--- config.mk ---
export PLATFORM = asap7
export DESIGN_NAME = rr_arb4x8
export DESIGN_NICKNAME = d
export VERILOG_FILES = /design/src/rtl/rr_arb4x8.sv
export SDC_FILE = /design/constraint.sdc
export NUM_CORES = 1
export LEC_CHECK = 0
export BUFFER_PORTS_ARGS = -buffer_cell BUFx2_ASAP7_75t_R
export CAP_MARGIN = 20
export CORE_UTILIZATION = 51
export CORNER = TC
export DETAILED_ROUTE_END_ITERATION = 10
export PLACE_DENSITY = 0.84
export SYNTH_ARGS = -nofsm -noshare
export SYNTH_HDL_FRONTEND = slang
export SYNTH_SLANG_ARGS = --single-unit
--- constraint.sdc ---
# times in ps, capacitances in fF
create_clock -name CLK -period 710 [get_ports CLK]
set_clock_uncertainty 10 [all_clocks]
set_input_delay 142 -clock CLK [delete_from_list [all_inputs] [get_ports CLK]]
set_output_delay 142 -clock CLK [all_outputs]
set_load 3 [all_outputs]
--- src/rtl/rr_arb4x8.sv ---
// rr_arb4x8: round-robin 4-channel byte arbiter into a one-entry valid/ready output slot; ports CLK RESETN V READY S D O O_VALID O_READY, plus LOCK when RR_ARB4X8_LOCK_EN is defined
module rr_arb4x8 #(
  parameter int WIDTH = 8
) (
  input  logic             CLK,
  input  logic             RESETN,
  input  logic [3:0]       V,
  output logic [3:0]       READY,
  output logic [1:0]       S,
  input  logic [WIDTH-1:0] D,
  output logic [WIDTH-1:0] O,
  output logic             O_VALID,
`ifdef RR_ARB4X8_LOCK_EN
  input  logic [3:0]       LOCK,
`endif
  input  logic             O_READY
);
  typedef enum logic {EMPTY, FULL} state_t;
  state_t state, state_nxt;
  logic [1:0] last, pick;
  logic hit, lock_hit, free, grant;
  assign O_VALID = state == FULL;
  assign free = !O_VALID || O_READY;
  always_comb begin
    pick = last;
    hit = 1'b0;
    for (int i = 4; i >= 1; i--) begin
      if (V[last + 2'(i)]) begin
        pick = last + 2'(i);
        hit = 1'b1;
      end
    end
`ifdef RR_ARB4X8_LOCK_EN
    lock_hit = V[last] && LOCK[last];
`else
    lock_hit = 1'b0;
`endif
    pick = lock_hit ? last : pick;
    grant = RESETN && free && hit;
    S = grant ? pick : last;
    READY = grant ? 4'b0001 << pick : 4'b0000;
    state_nxt = free ? (hit ? FULL : EMPTY) : state;
  end
  always_ff @(posedge CLK) begin
    if (!RESETN) begin
      state <= EMPTY;
      O <= '0;
      last <= 2'd3;
    end else begin
      state <= state_nxt;
      if (grant) begin
        O <= D;
        last <= pick;
      end
    end
  end
endmodule

==> impl_metrics.env <==
export IMPL_status="completed"
export IMPL_dieHeight_um=6.24
export IMPL_areaGrowthSynthToFinish_pct=30.7
export IMPL_nNetsFinal=120
export IMPL_start_kind="input port"
export IMPL_cts_hold_buf=0
export IMPL_first_pass_iters=2
export IMPL_h_tree_depth=1
export IMPL_start_util_pct=54.4
export IMPL_netlist_area_um2=9.16
export IMPL_ir_drop_mv=1.03
export IMPL_regArea_um2=3.21
export IMPL_cts_buffer_depth=2
export IMPL_layout_drive_gt1_share_pct=47.1
export IMPL_fillers=102
export IMPL_syn_instance_count=76
export IMPL_io_pins=30
export IMPL_hold_class="flop to flop"
export IMPL_drt_iter0_markers=23
export IMPL_cts_sinks=11
export IMPL_ant_nets=0
export IMPL_syn_mean_instance_area_um2=0.120
export IMPL_ys_types=22
export IMPL_stdcell_count=134
export IMPL_cts_setup_buffers=0
export IMPL_p_leak_nw=9.90
export IMPL_yosysWarnings=1
export IMPL_drc_errors=0
export IMPL_fin_crit_sh_pct=69.2
export IMPL_finalSetupTns_ps=0
export IMPL_die_area_um2=38.9
export IMPL_yosysSeqAreaShare_pct=35.0
export IMPL_p_per_area_nw_per_um2=4190
export IMPL_routed_wl_um=170
export IMPL_final_min_clock_period_ps=491
export IMPL_maxSlewViolCount=0
export IMPL_dp_hpwl_um=139
export IMPL_track_usage_pct=5.94
export IMPL_path_max_fanout=10
export IMPL_via_per_inst=5.54
export IMPL_finalHoldViolCount=0
export IMPL_ys_seq_elements=11
export IMPL_final_common_cell="BUFx2"
export IMPL_critPathArrivalTime_ps=339
export IMPL_clk_insertion_delay_late_ps=40
export IMPL_grt_max_degree=16
export IMPL_cts_buffers=3
export IMPL_grt_pass1_vias=715
export IMPL_cts_tree="done"
export IMPL_antenna_cells=0
export IMPL_rsz0062_at_grt="false"
export IMPL_critPathRequiredTime_ps=558
export IMPL_port_buffers=29
export IMPL_grt_ovfl_total=0
export IMPL_maxCapViolCount=0
export IMPL_wl_per_cell_um=1.27
export IMPL_post_cts_resize_count=0
export IMPL_fmax_mhz=2040
export IMPL_max_slew_margin_pct=78.2
export IMPL_layout_common_cells="33 x BUFx2, 11 x DFFHQNx1, 11 x INVx1"
export IMPL_vias=743
export IMPL_multiInputGateArea_um2=5.00
export IMPL_fp_dieW_um=6.24
export IMPL_rows=15
export IMPL_path_clk_slew_ps=21
export IMPL_worst_setup_path_end_kind="output pin"
export IMPL_grt_pass1_wl_um=270
export IMPL_gp_congestion=0.484
export IMPL_place_inst=130
export IMPL_path_class="input port to output pin"
export IMPL_tightestPinTransition_ps=69.9
export IMPL_setup_violations=0
export IMPL_cts_root_buf="BUFx2"
export IMPL_fp_coreArea_um2=16.8
export IMPL_syn_nets=91
==> cell type report <==
cell class / instances / share of cell area [%]
timing repair buffer: 29 / 17.7
sequential: 11 / 26.8
multi-input combinational: 49 / 41.8
inverter: 11 / 4.02
clock buffer: 4 / 2.44
tap: 30 / 7.31
==> cell families (layout without fill, tap and decap cells) <==
group           count (synthesis)  count (layout)  synth area share [%]
compound gates                 21              21                  23.2
buf+inv                        16              44                  10.4
flops                          11              11                  35.0
simple gates                   28              28                  31.4
==> critical path, cell delays in order <==
cell and delay (ps):
BUFx2 21, OR4x2 54, AND2x4 30, OA211x2 46
AND2x4 22, BUFx2 23
==> per-stage QoR <==
step | power [mW] | util [%] | hold WS (ps) | area, um^2 | setup slack, ps
2_1_floorplan | 0.0351 | - | 66.1 | 9.16 | 268
3_3_place_gp | 0.0389 | 69.4 | 66.0 | 11.7 | 219
3_5_place_dp | 0.0391 | 69.4 | 66.3 | 11.7 | 218
4_1_cts | 0.0504 | 71.1 | 66.9 | 12.0 | 218
5_1_grt | 0.0516 | 71.1 | 68.2 | 12.0 | 215
6_report | 0.0502 | 71.1 | 66.5 | 12.0 | 219
==> metal layers <==
layer | GRT usage, % | up-vias | wire, um
M7 | 0 | - | 0
M6 | 0 | 0 | 0
M5 | 4.04 | 0 | 15
M4 | 4.40 | 20 | 22
M3 | 11.4 | 42 | 77
M2 | 9.64 | 374 | 55
M1 | - | 307 | -
==> state kept, by name, indices dropped and copies added, names as in the netlist <==
signal / count
O: 8
last: 2
O_VALID: 1
==> synth_stat cells <==
cell	number	area, um^2
OR4x2	1	0.117
BUFx2	2	0.146
AND3x1	10	0.875
NAND2x1	3	0.262
AND2x4	2	0.292
NAND2x2	1	0.146
DFFHQNx1	11	3.21
AO221x1	1	0.146
OA211x2	1	0.117
BUFx3	2	0.175
AOI21x1	1	0.117
BUFx6f	1	0.146
OA21x2	6	0.612
OAI21x1	3	0.350
NOR3x1	2	0.321
NAND3x1	1	0.160
OR2x2	1	0.0875
NOR2x1	2	0.175
AO21x1	9	0.787
OR3x1	1	0.0875
AND2x2	4	0.350
INVx1	11	0.481
==> where the power goes <==
group	switching (mW)	leakage [nW]	internal, mW	total (mW)
registers	0.00138	2.50	0.0203	0.0217
clock network	0.00619	0.273	0.00570	0.0119
logic	0.00880	7.13	0.00781	0.0166
total	0.0164	9.90	0.0338	0.0502
==> worst paths after layout <==
path	from	end	slack (ps)	depth (start not counted)
setup / recovery	V[3]	READY[1]	219	6
hold / removal	O[1]	O[1]	67	3
setup reg to reg	last[1]	last[0]	478	4
hold reg to reg	O[1]	O[1]	67	3
(Power assumes the default switching activity.)
